--- src/rtl/snake_mover_if.sv ---
// Bundles the player-side control strobes and the body outputs of one snake_mover.
// The master side drives the strobes and the slave side (the mover) returns the body.
interface snake_mover_if #(
  parameter int MAX_LEN = 16,
  parameter int NUM_LEN = 10,
  parameter int LEN_W   = 4
);
  // start, tick, dir_valid and grow are single-cycle strobes sampled on the
  // rising clock edge; there is no backpressure, every strobe is consumed.
  logic                       start;
  logic                       tick;
  logic [1:0]                 dir;
  logic                       dir_valid;
  logic                       grow;
  logic                       stop;
  logic [MAX_LEN*NUM_LEN-1:0] snake;
  logic [LEN_W-1:0]           len;
  logic                       alive;
  logic                       moved;
  logic [1:0]                 state_dbg;

  modport master (
    output start, tick, dir, dir_valid, grow, stop,
    input  snake, len, alive, moved, state_dbg
  );

  modport slave (
    input  start, tick, dir, dir_valid, grow, stop,
    output snake, len, alive, moved, state_dbg
  );
endinterface

--- src/rtl/snake_mover.sv ---
// Advances one snake's packed body (head at segment 0) one cell per move tick.
// Define SNAKE_WALL_KILL_EN to kill the snake on a wrapping step instead of wrapping.
module snake_mover #(
  parameter int max_len         = 16,
  parameter int num_len         = 10,
  parameter int max_len_bit_len = 4,
  parameter int START_X         = 8,
  parameter int START_Y         = 8,
  parameter int INIT_LEN        = 3
) (
  input logic           clk,
  input logic           rst,
  snake_mover_if.slave  bus
);

  localparam int HALF    = num_len / 2;
  localparam int SNAKE_W = max_len * num_len;

  localparam logic [1:0] D_UP    = 2'd0;
  localparam logic [1:0] D_DOWN  = 2'd1;
  localparam logic [1:0] D_LEFT  = 2'd2;
  localparam logic [1:0] D_RIGHT = 2'd3;

  localparam logic [max_len_bit_len-1:0] GROW_LIMIT = max_len_bit_len'(max_len - 1);
  localparam logic [max_len_bit_len-1:0] LEN_INIT   = max_len_bit_len'(INIT_LEN);

`ifdef SNAKE_WALL_KILL_EN
  localparam bit WALL_KILL = 1'b1;
`else
  localparam bit WALL_KILL = 1'b0;
`endif

  typedef enum logic [1:0] {
    IDLE = 2'd0,
    RUN  = 2'd1,
    DEAD = 2'd2
  } state_t;

  function automatic logic [SNAKE_W-1:0] reset_layout();
    logic [SNAKE_W-1:0] v;
    v = '0;
    for (int i = 0; i < max_len; i++) begin
      if (i < INIT_LEN) begin
        v[i*num_len +: num_len] = {HALF'(START_Y), HALF'(START_X - i)};
      end
    end
    return v;
  endfunction

  state_t                     state_q, state_d;
  logic [SNAKE_W-1:0]         snake_q, snake_d;
  logic [max_len_bit_len-1:0] len_q, len_d;
  logic [1:0]                 cur_dir_q, cur_dir_d;
  logic [1:0]                 pend_dir_q, pend_dir_d;
  logic                       grow_q, grow_d;
  logic                       moved_q, moved_d;

  logic [HALF-1:0]            head_x, head_y, nx, ny;
  logic [1:0]                 eff_dir;
  logic                       rev_req, wrap, kill, grow_ok;
  logic [max_len_bit_len-1:0] new_len;
  logic [SNAKE_W-1:0]         shifted, stepped;

  // Candidate step, computed every cycle; the FSM decides whether it commits.
  always_comb begin
    head_x  = snake_q[HALF-1:0];
    head_y  = snake_q[num_len-1:HALF];
    rev_req = (bus.dir == (cur_dir_q ^ 2'b01));
    eff_dir = (bus.dir_valid && !rev_req) ? bus.dir : pend_dir_q;
    nx      = head_x;
    ny      = head_y;
    wrap    = 1'b0;
    case (eff_dir)
      D_UP: begin
        ny   = head_y - HALF'(1);
        wrap = (head_y == '0);
      end
      D_DOWN: begin
        ny   = head_y + HALF'(1);
        wrap = &head_y;
      end
      D_LEFT: begin
        nx   = head_x - HALF'(1);
        wrap = (head_x == '0);
      end
      default: begin
        nx   = head_x + HALF'(1);
        wrap = &head_x;
      end
    endcase
    kill    = WALL_KILL && wrap;
    shifted = {snake_q[SNAKE_W-num_len-1:0], ny, nx};
    grow_ok = (grow_q || bus.grow) && (len_q < GROW_LIMIT);
    new_len = grow_ok ? len_q + max_len_bit_len'(1) : len_q;
    stepped = shifted;
    // The old tail slides to index len on a non-growing step and is cleared here.
    for (int i = 0; i < max_len; i++) begin
      if (i >= int'(new_len)) begin
        stepped[i*num_len +: num_len] = '0;
      end
    end
  end

  always_comb begin
    state_d    = state_q;
    snake_d    = snake_q;
    len_d      = len_q;
    cur_dir_d  = cur_dir_q;
    pend_dir_d = pend_dir_q;
    grow_d     = grow_q;
    moved_d    = 1'b0;
    case (state_q)
      IDLE: begin
        if (bus.start) state_d = RUN;
      end
      RUN: begin
        if (bus.stop) begin
          state_d = DEAD;
        end else begin
          if (bus.dir_valid && !rev_req) pend_dir_d = bus.dir;
          if (bus.grow) grow_d = 1'b1;
          if (bus.tick) begin
            if (kill) begin
              state_d = DEAD;
            end else begin
              snake_d    = stepped;
              len_d      = new_len;
              cur_dir_d  = eff_dir;
              pend_dir_d = eff_dir;
              grow_d     = 1'b0;
              moved_d    = 1'b1;
            end
          end
        end
      end
      DEAD: begin
        if (bus.start) begin
          state_d    = RUN;
          snake_d    = reset_layout();
          len_d      = LEN_INIT;
          cur_dir_d  = D_RIGHT;
          pend_dir_d = D_RIGHT;
          grow_d     = 1'b0;
        end
      end
      default: state_d = IDLE;
    endcase
  end

  always_ff @(posedge clk or posedge rst) begin
    if (rst) state_q <= IDLE;
    else     state_q <= state_d;
  end

  always_ff @(posedge clk or posedge rst) begin
    if (rst) begin
      snake_q    <= reset_layout();
      len_q      <= LEN_INIT;
      cur_dir_q  <= D_RIGHT;
      pend_dir_q <= D_RIGHT;
      grow_q     <= 1'b0;
      moved_q    <= 1'b0;
    end else begin
      snake_q    <= snake_d;
      len_q      <= len_d;
      cur_dir_q  <= cur_dir_d;
      pend_dir_q <= pend_dir_d;
      grow_q     <= grow_d;
      moved_q    <= moved_d;
    end
  end

  assign bus.snake     = snake_q;
  assign bus.len       = len_q;
  assign bus.alive     = (state_q == RUN);
  assign bus.moved     = moved_q;
  assign bus.state_dbg = state_q;

endmodule

--- src/flat_wrapper.sv ---
// flat-port wrapper written by rule: the top's interface ports become plain ports
module snake_mover_flat 
#(
  parameter int max_len         = 16,
  parameter int num_len         = 10,
  parameter int max_len_bit_len = 4,
  parameter int START_X         = 8,
  parameter int START_Y         = 8,
  parameter int INIT_LEN        = 3
)
  (clk, rst, bus_start, bus_tick, bus_dir, bus_dir_valid, bus_grow, bus_stop, bus_snake, bus_len, bus_alive, bus_moved, bus_state_dbg);
  snake_mover_if #(.MAX_LEN((16)), .NUM_LEN((10)), .LEN_W((4))) bus_i ();
  input logic clk;
  input logic rst;
  input wire logic [$bits(bus_i.start)-1:0] bus_start;
  input wire logic [$bits(bus_i.tick)-1:0] bus_tick;
  input wire logic [$bits(bus_i.dir)-1:0] bus_dir;
  input wire logic [$bits(bus_i.dir_valid)-1:0] bus_dir_valid;
  input wire logic [$bits(bus_i.grow)-1:0] bus_grow;
  input wire logic [$bits(bus_i.stop)-1:0] bus_stop;
  output wire logic [$bits(bus_i.snake)-1:0] bus_snake;
  output wire logic [$bits(bus_i.len)-1:0] bus_len;
  output wire logic [$bits(bus_i.alive)-1:0] bus_alive;
  output wire logic [$bits(bus_i.moved)-1:0] bus_moved;
  output wire logic [$bits(bus_i.state_dbg)-1:0] bus_state_dbg;
  assign bus_i.start = bus_start;
  assign bus_i.tick = bus_tick;
  assign bus_i.dir = bus_dir;
  assign bus_i.dir_valid = bus_dir_valid;
  assign bus_i.grow = bus_grow;
  assign bus_i.stop = bus_stop;
  assign bus_snake = bus_i.snake;
  assign bus_len = bus_i.len;
  assign bus_alive = bus_i.alive;
  assign bus_moved = bus_i.moved;
  assign bus_state_dbg = bus_i.state_dbg;
  snake_mover #(.max_len(max_len), .num_len(num_len), .max_len_bit_len(max_len_bit_len), .START_X(START_X), .START_Y(START_Y), .INIT_LEN(INIT_LEN)) u_core (.clk(clk), .rst(rst), .bus(bus_i));
endmodule
--- config.mk ---
export PLATFORM = ihp-sg13g2
export DESIGN_NAME = snake_mover_flat
export DESIGN_NICKNAME = d
export VERILOG_FILES = /design/src/rtl/snake_mover_if.sv /design/src/rtl/snake_mover.sv /design/src/flat_wrapper.sv
export SDC_FILE = /design/constraint.sdc
export NUM_CORES = 1
export LEC_CHECK = 0
export CORE_MARGIN = 18
export CORE_UTILIZATION = 60
export DETAILED_ROUTE_END_ITERATION = 12
export DONT_BUFFER_PORTS = 1
export GPL_TIMING_DRIVEN = 1
export PLACE_DENSITY = 0.8
export SYNTH_ARGS = -nofsm -noshare
export SYNTH_HDL_FRONTEND = slang
export SYNTH_SLANG_ARGS = --single-unit
--- constraint.sdc ---
create_clock -name clk -period 7.2 [get_ports clk]
set_input_delay 0.36 -clock clk [delete_from_list [all_inputs] [get_ports clk]]
set_output_delay 0.36 -clock clk [all_outputs]
set_load 0.02 [all_outputs]
==> results of run 1 <==
per-stage QoR:
stage | setup slack (ns) | util [%] | total power, mW | std cells
floorplan | 3.876 | - | 1.722 | 682
global placement | 5.173 | 61.96 | 1.777 | 694
detailed placement | 5.031 | 61.96 | 1.795 | 694
CTS | 4.974 | 69.54 | 2.753 | 745
global route | 4.765 | 69.54 | 2.835 | 745
finish | 4.967 | 69.54 | 2.752 | 745
final timing paths:
kind	from	to	slack [ns]	depth (start not counted)
min	bus_stop	u_core.pend_dir_q[1]	0.08	1
min reg2reg	u_core.bus.snake[21]	u_core.bus.snake[31]	0.29	1
min in group asynchronous	rst	u_core.bus.snake[83]	0.28	1
max reg2reg	u_core.bus.state_dbg[0]	u_core.bus.snake[147]	4.97	11
max	u_core.bus.state_dbg[0]	u_core.bus.snake[147]	4.97	11
max in group asynchronous	rst	u_core.bus.snake[14]	5.66	6
cell usage after synthesis (2+ instances only):
cell,number,area [µm²]
nor2b_1,3,27.22
mux2_1,7,127.0
a21o_1,7,88.91
xor2_1,5,72.58
or3_1,2,25.40
and2_1,7,63.50
inv_1,151,821.9
nand2_1,25,181.4
or2_1,7,63.50
a22oi_1,136,1475
buf_1,29,210.5
nand3_1,6,54.43
buf_4,4,58.06
inv_2,2,14.52
nand3b_1,2,25.40
and4_1,2,29.03
buf_2,22,199.6
o21ai_1,33,299.4
nand2b_1,8,72.58
nor2_1,28,203.2
dfrbpq_1,162,7936
a21oi_1,14,127.0
area by class of cell:
| type | count | area [µm²] |
|---|---|---|
| clock buffers | 49 | 1504 |
| multi-input cells | 301 | 3057 |
| clock inverters | 2 | 10.89 |
| repair buffers | 68 | 493.5 |
| fillers | 847 | 6095 |
| inverters | 153 | 836.4 |
| flip-flops and latches | 162 | 7936 |
| tie cells | 10 | 72.58 |
logic make-up after synthesis:
logic type / share of synthesized area, %
AND/OR/NAND/NOR: 6.758
buffers and inverters: 10.78
flip-flops: 64.40
multiplexers: 1.031
AO/OA/AOI/OAI: 16.27
XOR/XNOR: 0.7067
other: 0.05889
registers in the layout (all words and copies together), names as in the netlist:
| signal | count |
|---|---|
| u_core.bus.snake | 150 |
| u_core.grow_q | 1 |
| u_core.cur_dir_q | 2 |
| u_core.bus.state_dbg | 2 |
| u_core.bus.moved | 1 |
| u_core.pend_dir_q | 2 |
| u_core.bus.len | 4 |
placed cells by master (no fill, tap or decap), types with 8 or more instances in the layout:
| master | instances |
|---|---|
| dfrbpq_1 | 162 |
| inv_1 | 153 |
| a22oi_1 | 136 |
| buf_1 | 68 |
| o21ai_1 | 33 |
| buf_8 | 33 |
| nor2_1 | 28 |
| nand2_1 | 25 |
| buf_16 | 16 |
| a21oi_1 | 14 |
| tielo | 10 |
| nand2b_1 | 8 |
metal layers:
metal	vias up	wire (µm)
Metal5	-	9
Metal4	2	917
Metal3	154	11580
Metal2	2454	13490
Metal1	2499	-
power breakdown:
group | total (mW) | internal (mW) | switching, mW
sequential | 1.50 | 1.38 | 0.122
clock | 0.960 | 0.659 | 0.301
combinational | 0.289 | 0.0919 | 0.197
==> impl_metrics.json, run 1 <==
{
  "cp_data_required_time_ns": 7.45,
  "flops_latches_synth": 162,
  "holdBufCountCts": 0,
  "wire_length_of_the_first_global_routing_pass_mm": 38.33,
  "hp-class": "input pin to flop",
  "fp.dieArea_um2": 32160,
  "cts_tree": "built",
  "ports": 177,
  "floorplan.tapcells": 0,
  "critical_path.slowest_cell": "nand3b_1",
  "drt_pass1_iterations": 4,
  "synthDistinctLibCells": 33,
  "timing.critical_path.fanout_max": 8,
  "detail-route-antenna-nets": 0,
  "cts_root_buffer": "buf_8",
  "slew_headroom_pct": 86.37,
  "clk-insertion-delay-late_ns": 0.37,
  "initial_core_utilization_pct": 61.63,
  "cts_repair_resize_count": 0,
  "ys_warns": 1,
  "cts_max_level": 5,
  "vdd_ir_drop_max_mv": 2.019,
  "max_slew.worst_pin.slew_ns": 0.3418,
  "top_usage_layer": "Metal2",
  "grt_antenna_before_repair": 0,
  "port_buffers": 0,
  "drive_above_1_share_pct": 7.248,
  "critPathMaxStageDelay_ns": 0.29,
  "slew_violations": 0,
  "antenna-diode-count": 0,
  "crit_chain": "nand2b_1 -> inv_2 -> nand3b_1 -> and2_1 -> buf_1 -> buf_1 -> buf_1 -> buf_1 -> buf_1 -> a22oi_1 -> inv_1",
  "cell_area_after_synthesis_um2": 12330,
  "die_width_um": 179.3,
  "violations": "max-fanout violations",
  "fin_crit_sh_pct": 31.01,
  "clockBufferDepth": 3,
  "grt_pass1_vias": 5042,
  "drt_drc_violations_left": 0,
  "gp_congestion": 0.5487,
  "max-cap-violations": 0,
  "leakage_nw": 485.3,
  "cts_sinks": 162,
  "cp-end-kind": "flop",
  "maximum_number_of_pins_on_one_net_before_global_route_repair": 17,
  "shortest_clock_period_the_worst_path_allows_after_layout_ns": 2.233,
  "ys_dominant_reg_cell": "dfrbpq_1",
  "fin_worst_hold_slack_ns": 0.08323,
  "grtUsagemetal4_pct": 0.2384,
  "outcome": "finished with violations",
  "crit_type": "flop to flop",
  "critical-path-top-cell-by-count": "buf_1",
  "final_design_area_no_fill_um2": 13910,
  "number_of_buffers_created_by_cts": 49,
  "finalSetupViolations": 0,
  "timing.clock.skew_ns": 0.01004,
  "detailroute.via_count": 5109,
  "via_per_inst": 6.858,
  "detailedPlacementHpwl_mm": 19.57,
  "placement.cell_area_um2": 12400,
  "cts.repair_timing.setup_buffer_count": 0,
  "use_metal2_pct": 26.83,
  "cp_data_arrival_time_ns": 2.48,
  "number_of_max_fanout_violations_in_the_final_report": 1,
  "power_density_nw_per_um2": 197.8,
  "max_freq_ghz": 0.4479,
  "die-height_um": 179.3,
  "grt_use_metal3_pct": 16.69,
  "yosysSeqAreaShare_pct": 64.40,
  "grt_setup_unrepaired": "no",
  "hold_violations": 0,
  "wl_per_cell_um": 34.89,
  "start_kind": "flop",
  "cts.reportedPaths.clkPinSlew_ns": 0.03,
  "mean_instance_size_in_the_synthesized_netlist_um2": 18.32,
  "routed_wirelength_mm": 25.99,
  "core_area_um2": 20010,
  "placementRows": 37,
  "drt-initial-drc-count": 348,
  "cp_bufs_invs": 7,
  "final_nets": 754,
  "synthToLayoutAreaGrowth_pct": 12.83,
  "grt.overflow.total": 0,
  "finalSetupTns_ns": 0,
  "cpLargestDelayFamily": "buffers and inverters",
  "postSynthCellCount": 673,
  "globalRouteTotalUtil_pct": 10.66
}
No activity file was read; power rests on OpenSTA's default activity.
==> run 2: changes to the inputs <==
ABC_AREA = 1   (was unset)
clock period = 2.2 ns   (was 7.2 ns; I/O delays follow)
==> run 2 against run 1 <==
  * The run still ends with max-fanout violations unresolved
  * Core utilization rose by 1.0 points
  * Die area up 5.1%
  * Clock power grew to 3.3 times the previous value
  * Total power grew to 3.7 times the previous value
  * Area after synthesis grew 6.4%
  * Via count rose by 10%
  * Sequential cell count stayed put
  * Clock-buffer cell count is the same
  * Combinational power grew to 5.7 times the previous value
  * Critical path type unchanged
  * Highest routed layer is now Metal4
==> impl_metrics.json, run 2 <==
{
  "outcome": "finished with violations",
  "violations": "max-fanout violations",
  "clockBufferDepth": 3,
  "wl_per_cell_um": 31.66,
  "postSynthCellCount": 770,
  "flops_latches_synth": 162,
  "worst_slack_ns": 0.2100,
  "yosysSeqAreaShare_pct": 60.52,
  "die-height_um": 183.8,
  "cell_internal_pwr_mw": 7.405,
  "routed_wirelength_mm": 27.48,
  "r2r-end": "u_core.bus.snake[109]",
  "max-cap-violations": 0,
  "grt.overflow.total": 0,
  "cts_root_buffer": "buf_8",
  "detailedPlacementHpwl_mm": 20.96,
  "antenna-diode-count": 0,
  "number_of_buffers_created_by_cts": 49,
  "gp_congestion": 0.5354,
  "pre_cts_slack_ns": 0.2653,
  "drt_drc_violations_left": 0,
  "grt_antenna_before_repair": 0,
  "r2r_cells": 14,
  "port_buffers": 0,
  "grt_pass1_vias": 5586,
  "commonest_cells_in_the_synthesized_netlist": "dfrbpq_1 (162), o21ai_1 (142), inv_1 (117)",
  "placementRows": 38,
  "yosysTopAreaCell": "dfrbpq_1",
  "slew_violations": 0,
  "hold_violations": 0,
  "globalRouteTotalUtil_pct": 11.00,
  "finalSetupViolations": 0,
  "p_sw_share_pct": 26.66,
  "number_of_max_fanout_violations_in_the_final_report": 1,
  "finalSetupTns_ns": 0,
  "floorplan.tapcells": 0,
  "power.share.sequential_pct": 52.8,
  "reg2reg_from": "u_core.bus.state_dbg[0]",
  "critPathMaxStageDelay_ns": 0.24,
  "ports": 177,
  "final_nets": 877,
  "layout.cells.most_common": "dfrbpq_1",
  "mean_instance_size_in_the_synthesized_netlist_um2": 17.03,
  "hold_path.startpoint": "bus_dir[1]",
  "ys_dominant_reg_cell": "dfrbpq_1",
  "cts_sinks": 162,
  "slew_headroom_pct": 83.83,
  "highest_count_cells_in_the_layout_ignoring_fill_and_taps": "dfrbpq_1 (162), o21ai_1 (142), inv_1 (118), nand2_1 (103), buf_1 (75)",
  "cp_data_required_time_ns": 2.43,
  "via_per_inst": 6.498,
  "core_area_um2": 21170,
  "vdd_ir_drop_max_mv": 9.629,
  "detailroute.via_count": 5640,
  "drive_above_1_share_pct": 11.29,
  "ys_warns": 1,
  "start_kind": "flop",
  "pwr-share-clk_pct": 30.9,
  "hp-class": "input pin to flop",
  "crit_type": "flop to flop",
  "maximum_number_of_pins_on_one_net_before_global_route_repair": 17,
  "fin_crit_sh_pct": 90.45,
  "critical_path.slowest_cell": "dfrbpq_1",
  "timing.clock.skew_ns": 0.008583,
  "power_density_nw_per_um2": 675.9,
  "grt_setup_unrepaired": "no",
  "timing.critical_path.fanout_max": 8,
  "drt_pass1_iterations": 4,
  "synth_top_area_share_pct": 60.52,
  "worst_hold_path.num_cells": 3,
  "shortest_clock_period_the_worst_path_allows_after_layout_ns": 1.990,
  "power_switching_mw": 2.692,
  "cp-end-kind": "flop",
  "crit_chain": "inv_2 -> nor2_2 -> inv_2 -> nor2_2 -> a21oi_2 -> inv_2 -> o21ai_1 -> nor2_2 -> inv_2 -> nor2_2 -> buf_1 -> buf_1 -> nand3_1 -> o21ai_1",
  "synthDistinctLibCells": 24,
  "initial_core_utilization_pct": 61.95,
  "max_freq_ghz": 0.5025,
  "r2r_slack_ns": 0.21,
  "clk-insertion-delay-late_ns": 0.37,
  "cts_tree": "built",
  "hold_end": "u_core.pend_dir_q[1]",
  "cts.reportedPaths.clkPinSlew_ns": 0.03,
  "fp.dieArea_um2": 33790,
  "cts_max_level": 5,
  "cell_area_after_synthesis_um2": 13110,
  "max_reg_flops": 150,
  "synthToLayoutAreaGrowth_pct": 13.93,
  "biggest_area_contributors_in_the_synthesized_netlist": "dfrbpq_1 (61%), o21ai_1 (9.8%), nand2_1 (5.7%)",
  "detail-route-antenna-nets": 0,
  "pwr-share-comb_pct": 16.3,
  "leakage_nw": 495.4,
  "leading_cell_type_by_number_of_instances_after_synthesis": "dfrbpq_1",
  "max_slew.worst_pin.slew_ns": 0.4055,
  "cts_repair_resize_count": 0,
  "cp_data_arrival_time_ns": 2.22,
  "drt-initial-drc-count": 466,
  "wire_length_of_the_first_global_routing_pass_mm": 41.99,
  "die_width_um": 183.8
}
run 2: cell types whose count changed in the layout (fill, tap and decap cells not counted), sizes merged, moves of 11 or more:
cell	change
nor3	+27
o21ai	+109
a22oi	-136
nand2	+85
inv	-28
a21o	+19
nand3	+68
buf	+11
run 2: worst max-delay path: cells and delay by family (launching register included):
kind	cells	cell delay [ns]
flops	1	0.24
compound gates	3	0.20
buf+inv	6	0.72
simple gates	5	0.68
run 2: area by class of cell:
type                            instances  area, µm²
Inverter                              125      704.0
Clock buffer                           49       1504
Multi-Input combinational cell        434       4003
Clock inverter                          2      10.89
Sequential cell                       162       7936
Fill cell                             907       6227
Timing Repair Buffer                   86      709.4
Tie cell                               10      72.58
run 2: kinds of logic after synthesis:
family                    synth area share (%)
xor gates and xnor gates                0.7749
and+or+nand+nor                          16.27
other                                  0.05535
DFF                                      60.52
buffers and inverters                    8.897
AOI/OAI and AO/OA                        13.48
run 2: worst max-delay path by stage:
| stage | start | cells past startpoint | end | slack, ns |
|---|---|---|---|---|
| floorplan | rst | 1 | u_core.bus.len[0] | 0.48 |
| global placement | u_core.bus.state_dbg[0] | 14 | u_core.bus.snake[83] | 0.37 |
| detailed placement | u_core.bus.state_dbg[0] | 14 | u_core.bus.snake[109] | 0.27 |
| CTS | u_core.bus.state_dbg[0] | 14 | u_core.bus.snake[109] | 0.24 |
| global route | u_core.bus.state_dbg[0] | 14 | u_core.bus.snake[109] | 0.04 |
| finish | u_core.bus.state_dbg[0] | 14 | u_core.bus.snake[109] | 0.21 |
run 2: repair_timing:
action,in CTS,in global routing
hold buffers,7,0
endpoints found under the hold margin,7,0
setup endpoints to repair,0,0
setup buffers,0,0
run 2: power groups by stage:
| stage | registers [mW] | clock network (mW) | logic (mW) |
|---|---|---|---|
| finish | 5.34 | 3.12 | 1.65 |
| global route | 5.40 | 3.27 | 1.84 |
| CTS | 5.35 | 3.13 | 1.64 |
| detailed placement | 5.38 | 0 | 1.61 |
| global placement | 5.37 | 0 | 1.54 |
| floorplan | 5.22 | 0 | 1.27 |
run 2: per-stage QoR:
| stage | total power [mW] | hold slack [ns] | std cells | instance area [µm²] | utilization, % |
|---|---|---|---|---|---|
| 3_5_place_dp | 6.990 | 0.2008 | 810 | 13310 | 62.88 |
| 6_report | 10.10 | 0.03319 | 868 | 14940 | 70.58 |
| 5_1_grt | 10.52 | 0.02454 | 868 | 14940 | 70.58 |
| 4_1_cts | 10.12 | 0.01450 | 868 | 14940 | 70.58 |
| 2_1_floorplan | 6.488 | 0.1911 | 779 | 13180 | - |
| 3_3_place_gp | 6.910 | 0.1963 | 810 | 13310 | 62.88 |
run 2: per-layer routing:
layer | track usage [%] | vias to the layer above | share of wire (%) | wire [µm]
Metal4 | 0.5061 | 0 | 3.6 | 999
Metal5 | 0 | - | 0 | 0
Metal3 | 16.03 | 157 | 42 | 11640
Metal2 | 29.02 | 2667 | 54 | 14840
Metal1 | - | 2816 | - | -
==> run 3: changes to the inputs <==
ABC_AREA = unset   (was 1)
GPL_TIMING_DRIVEN = 0   (was 1)
==> run 3 against run 2 <==
  * The flow still finishes with violations (max-fanout violations)
  * Clock-buffer cell count unchanged
  * First-iteration DRC count fell by 34%
  * Global-route usage rose by 0.10 points
  * Core utilization is 1.4 points higher
  * Sequential power is 8.1% lower
  * Routed wire length shrank 2.2%
  * Die area down 4.8%
  * Total power fell by 9.9%
  * Setup slack lost 0.048 ns
  * Sequential cell count unchanged
==> impl_metrics.json, run 3 (synthesis gave the netlist of run 1 again) <==
{
  "cp-end-kind": "flop",
  "timing.critical_path.fanout_max": 8,
  "ports": 177,
  "hp-class": "input pin to flop",
  "synthToLayoutAreaGrowth_pct": 16.78,
  "power.share.sequential_pct": 53.9,
  "design_power_total_mw": 9.096,
  "drive_above_1_share_pct": 10.43,
  "grt_setup_unrepaired": "no",
  "detail-route-antenna-nets": 0,
  "worst_hold_path.num_cells": 4,
  "slew_violations": 0,
  "leakage_nw": 463.3,
  "detailedPlacementHpwl_mm": 20.79,
  "worst_slack_ns": 0.1617,
  "initial_core_utilization_pct": 61.63,
  "max_reg_flops": 150,
  "die-height_um": 179.3,
  "floorplan.tapcells": 0,
  "p_sw_share_pct": 22.43,
  "wire_length_of_the_first_global_routing_pass_mm": 40.23,
  "antenna-diode-count": 0,
  "globalRouteTotalUtil_pct": 11.10,
  "number_of_buffers_created_by_cts": 49,
  "maximum_number_of_pins_on_one_net_before_global_route_repair": 17,
  "clk-insertion-delay-late_ns": 0.36,
  "grt_use_metal3_pct": 16.93,
  "die_width_um": 179.3,
  "cts.reportedPaths.clkPinSlew_ns": 0.03,
  "fin_worst_hold_slack_ns": 0.05718,
  "r2r_cells": 13,
  "slew_headroom_pct": 84.93,
  "grtUsagemetal4_pct": 0.6311,
  "fin_crit_sh_pct": 92.65,
  "number_of_placed_cells_counting_well_taps": 742,
  "placementRows": 37,
  "drt-initial-drc-count": 308,
  "layout.cells.most_common": "dfrbpq_1",
  "outcome": "finished with violations",
  "violations": "max-fanout violations",
  "shortest_clock_period_the_worst_path_allows_after_layout_ns": 2.038,
  "finalSetupViolations": 0,
  "wl_per_cell_um": 33.75,
  "cts_tree": "built",
  "pwr-share-clk_pct": 34.3,
  "cp_data_arrival_time_ns": 2.29,
  "power_density_nw_per_um2": 631.8,
  "pwr-share-comb_pct": 11.7,
  "grt_antenna_before_repair": 0,
  "fp.dieArea_um2": 32160,
  "cell_internal_pwr_mw": 7.056,
  "max-cap-violations": 0,
  "grt_pass1_vias": 5213,
  "cp_data_required_time_ns": 2.45,
  "max_freq_ghz": 0.4906,
  "core_area_um2": 20010,
  "max_slew.worst_pin.slew_ns": 0.3778,
  "timing.clock.skew_ns": 0.006473,
  "start_kind": "flop",
  "port_buffers": 0,
  "via_per_inst": 6.657,
  "grt.overflow.total": 0,
  "final_nets": 805,
  "crit_type": "flop to flop",
  "cts_root_buffer": "buf_8",
  "routed_wirelength_mm": 26.87,
  "cts_max_level": 5,
  "use_metal2_pct": 28.12,
  "instances_no_fill": 796,
  "drt_pass1_iterations": 5,
  "detailroute.via_count": 5299,
  "number_of_max_fanout_violations_in_the_final_report": 1,
  "top_usage_layer": "Metal2",
  "pre_cts_slack_ns": 0.1558,
  "vdd_ir_drop_max_mv": 8.877,
  "drt_drc_violations_left": 0,
  "highest_count_cells_in_the_layout_ignoring_fill_and_taps": "dfrbpq_1 (162), inv_1 (152), a22oi_1 (136), buf_1 (88), buf_8 (34)",
  "final_design_area_no_fill_um2": 14400,
  "clockBufferDepth": 3,
  "gp_congestion": 0.5457,
  "final_core_utilization_pct": 71.97,
  "hold_violations": 0,
  "placement.cell_area_um2": 12830,
  "cts_sinks": 162,
  "power_switching_mw": 2.040,
  "finalSetupTns_ns": 0
}
## run 3: changes by cell type in the layout (fill, tap and decap cells not counted), sizes merged, moves of 4 or more
cell,change
a21o,-19
mux2,+7
buf,+37
dlygate4sd3,-4
and2,+7
nand2,-85
nor3,-27
nand3,-68
or2,+7
o21ai,-109
inv,+28
a22oi,+136
## run 3: timing repair
| item | in CTS | in global routing |
|---|---|---|
| setup endpoints to repair | 0 | 2 |
| hold buffers | 3 | 0 |
| endpoints found under the hold margin | 6 | 0 |
| resized for setup | 0 | 1 |
| setup buffers | 0 | 0 |
## run 3: final timing paths
check	startpoint	to	slack (ns)
max	u_core.bus.state_dbg[1]	u_core.bus.snake[133]	0.16
min	bus_grow	u_core.bus.len[0]	0.06
max reg2reg	u_core.bus.state_dbg[1]	u_core.bus.snake[133]	0.16
min reg2reg	u_core.bus.snake[28]	u_core.bus.snake[38]	0.28
max in group asynchronous	rst	u_core.bus.snake[65]	1.10
min in group asynchronous	rst	u_core.bus.snake[141]	0.20
## run 3: area by class of cell
type                       count  area, µm²
sequential                   162       7936
buffer                        56      491.7
multi-input combinational    301       3057
timing repair buffer          63      486.3
clock inverter                 2      10.89
tie                           10      72.58
fill                         815       5608
clock buffer                  49       1504
inverter                     153      838.3
## run 3: critical path, stage by stage (launching register included)
cell      delay [ns]
dfrbpq_1        0.25
nand2b_1        0.14
inv_2           0.11
nand3b_1        0.07
buf_4           0.10
buf_1           0.18
and2_1          0.13
buf_1           0.13
buf_2           0.13
buf_1           0.18
buf_2           0.13
buf_1           0.18
a22oi_1         0.14
inv_1           0.04
## run 3: layer usage
layer	share of wire (%)	vias up	routed length [µm]
Metal5	0.037	-	10
Metal1	-	2602	-
Metal2	51	2511	13810
Metal4	4.9	2	1307
Metal3	44	184	11740
## run 3: power groups by stage
| stage | combinational [mW] | clock, mW | sequential [mW] |
|---|---|---|---|
| 2_1_floorplan | 0.784 | 0 | 4.83 |
| 3_3_place_gp | 0.940 | 0 | 4.95 |
| 3_5_place_dp | 1.04 | 0 | 4.94 |
| 4_1_cts | 1.06 | 3.13 | 4.91 |
| 5_1_grt | 1.18 | 3.26 | 4.94 |
| 6_report | 1.07 | 3.12 | 4.91 |
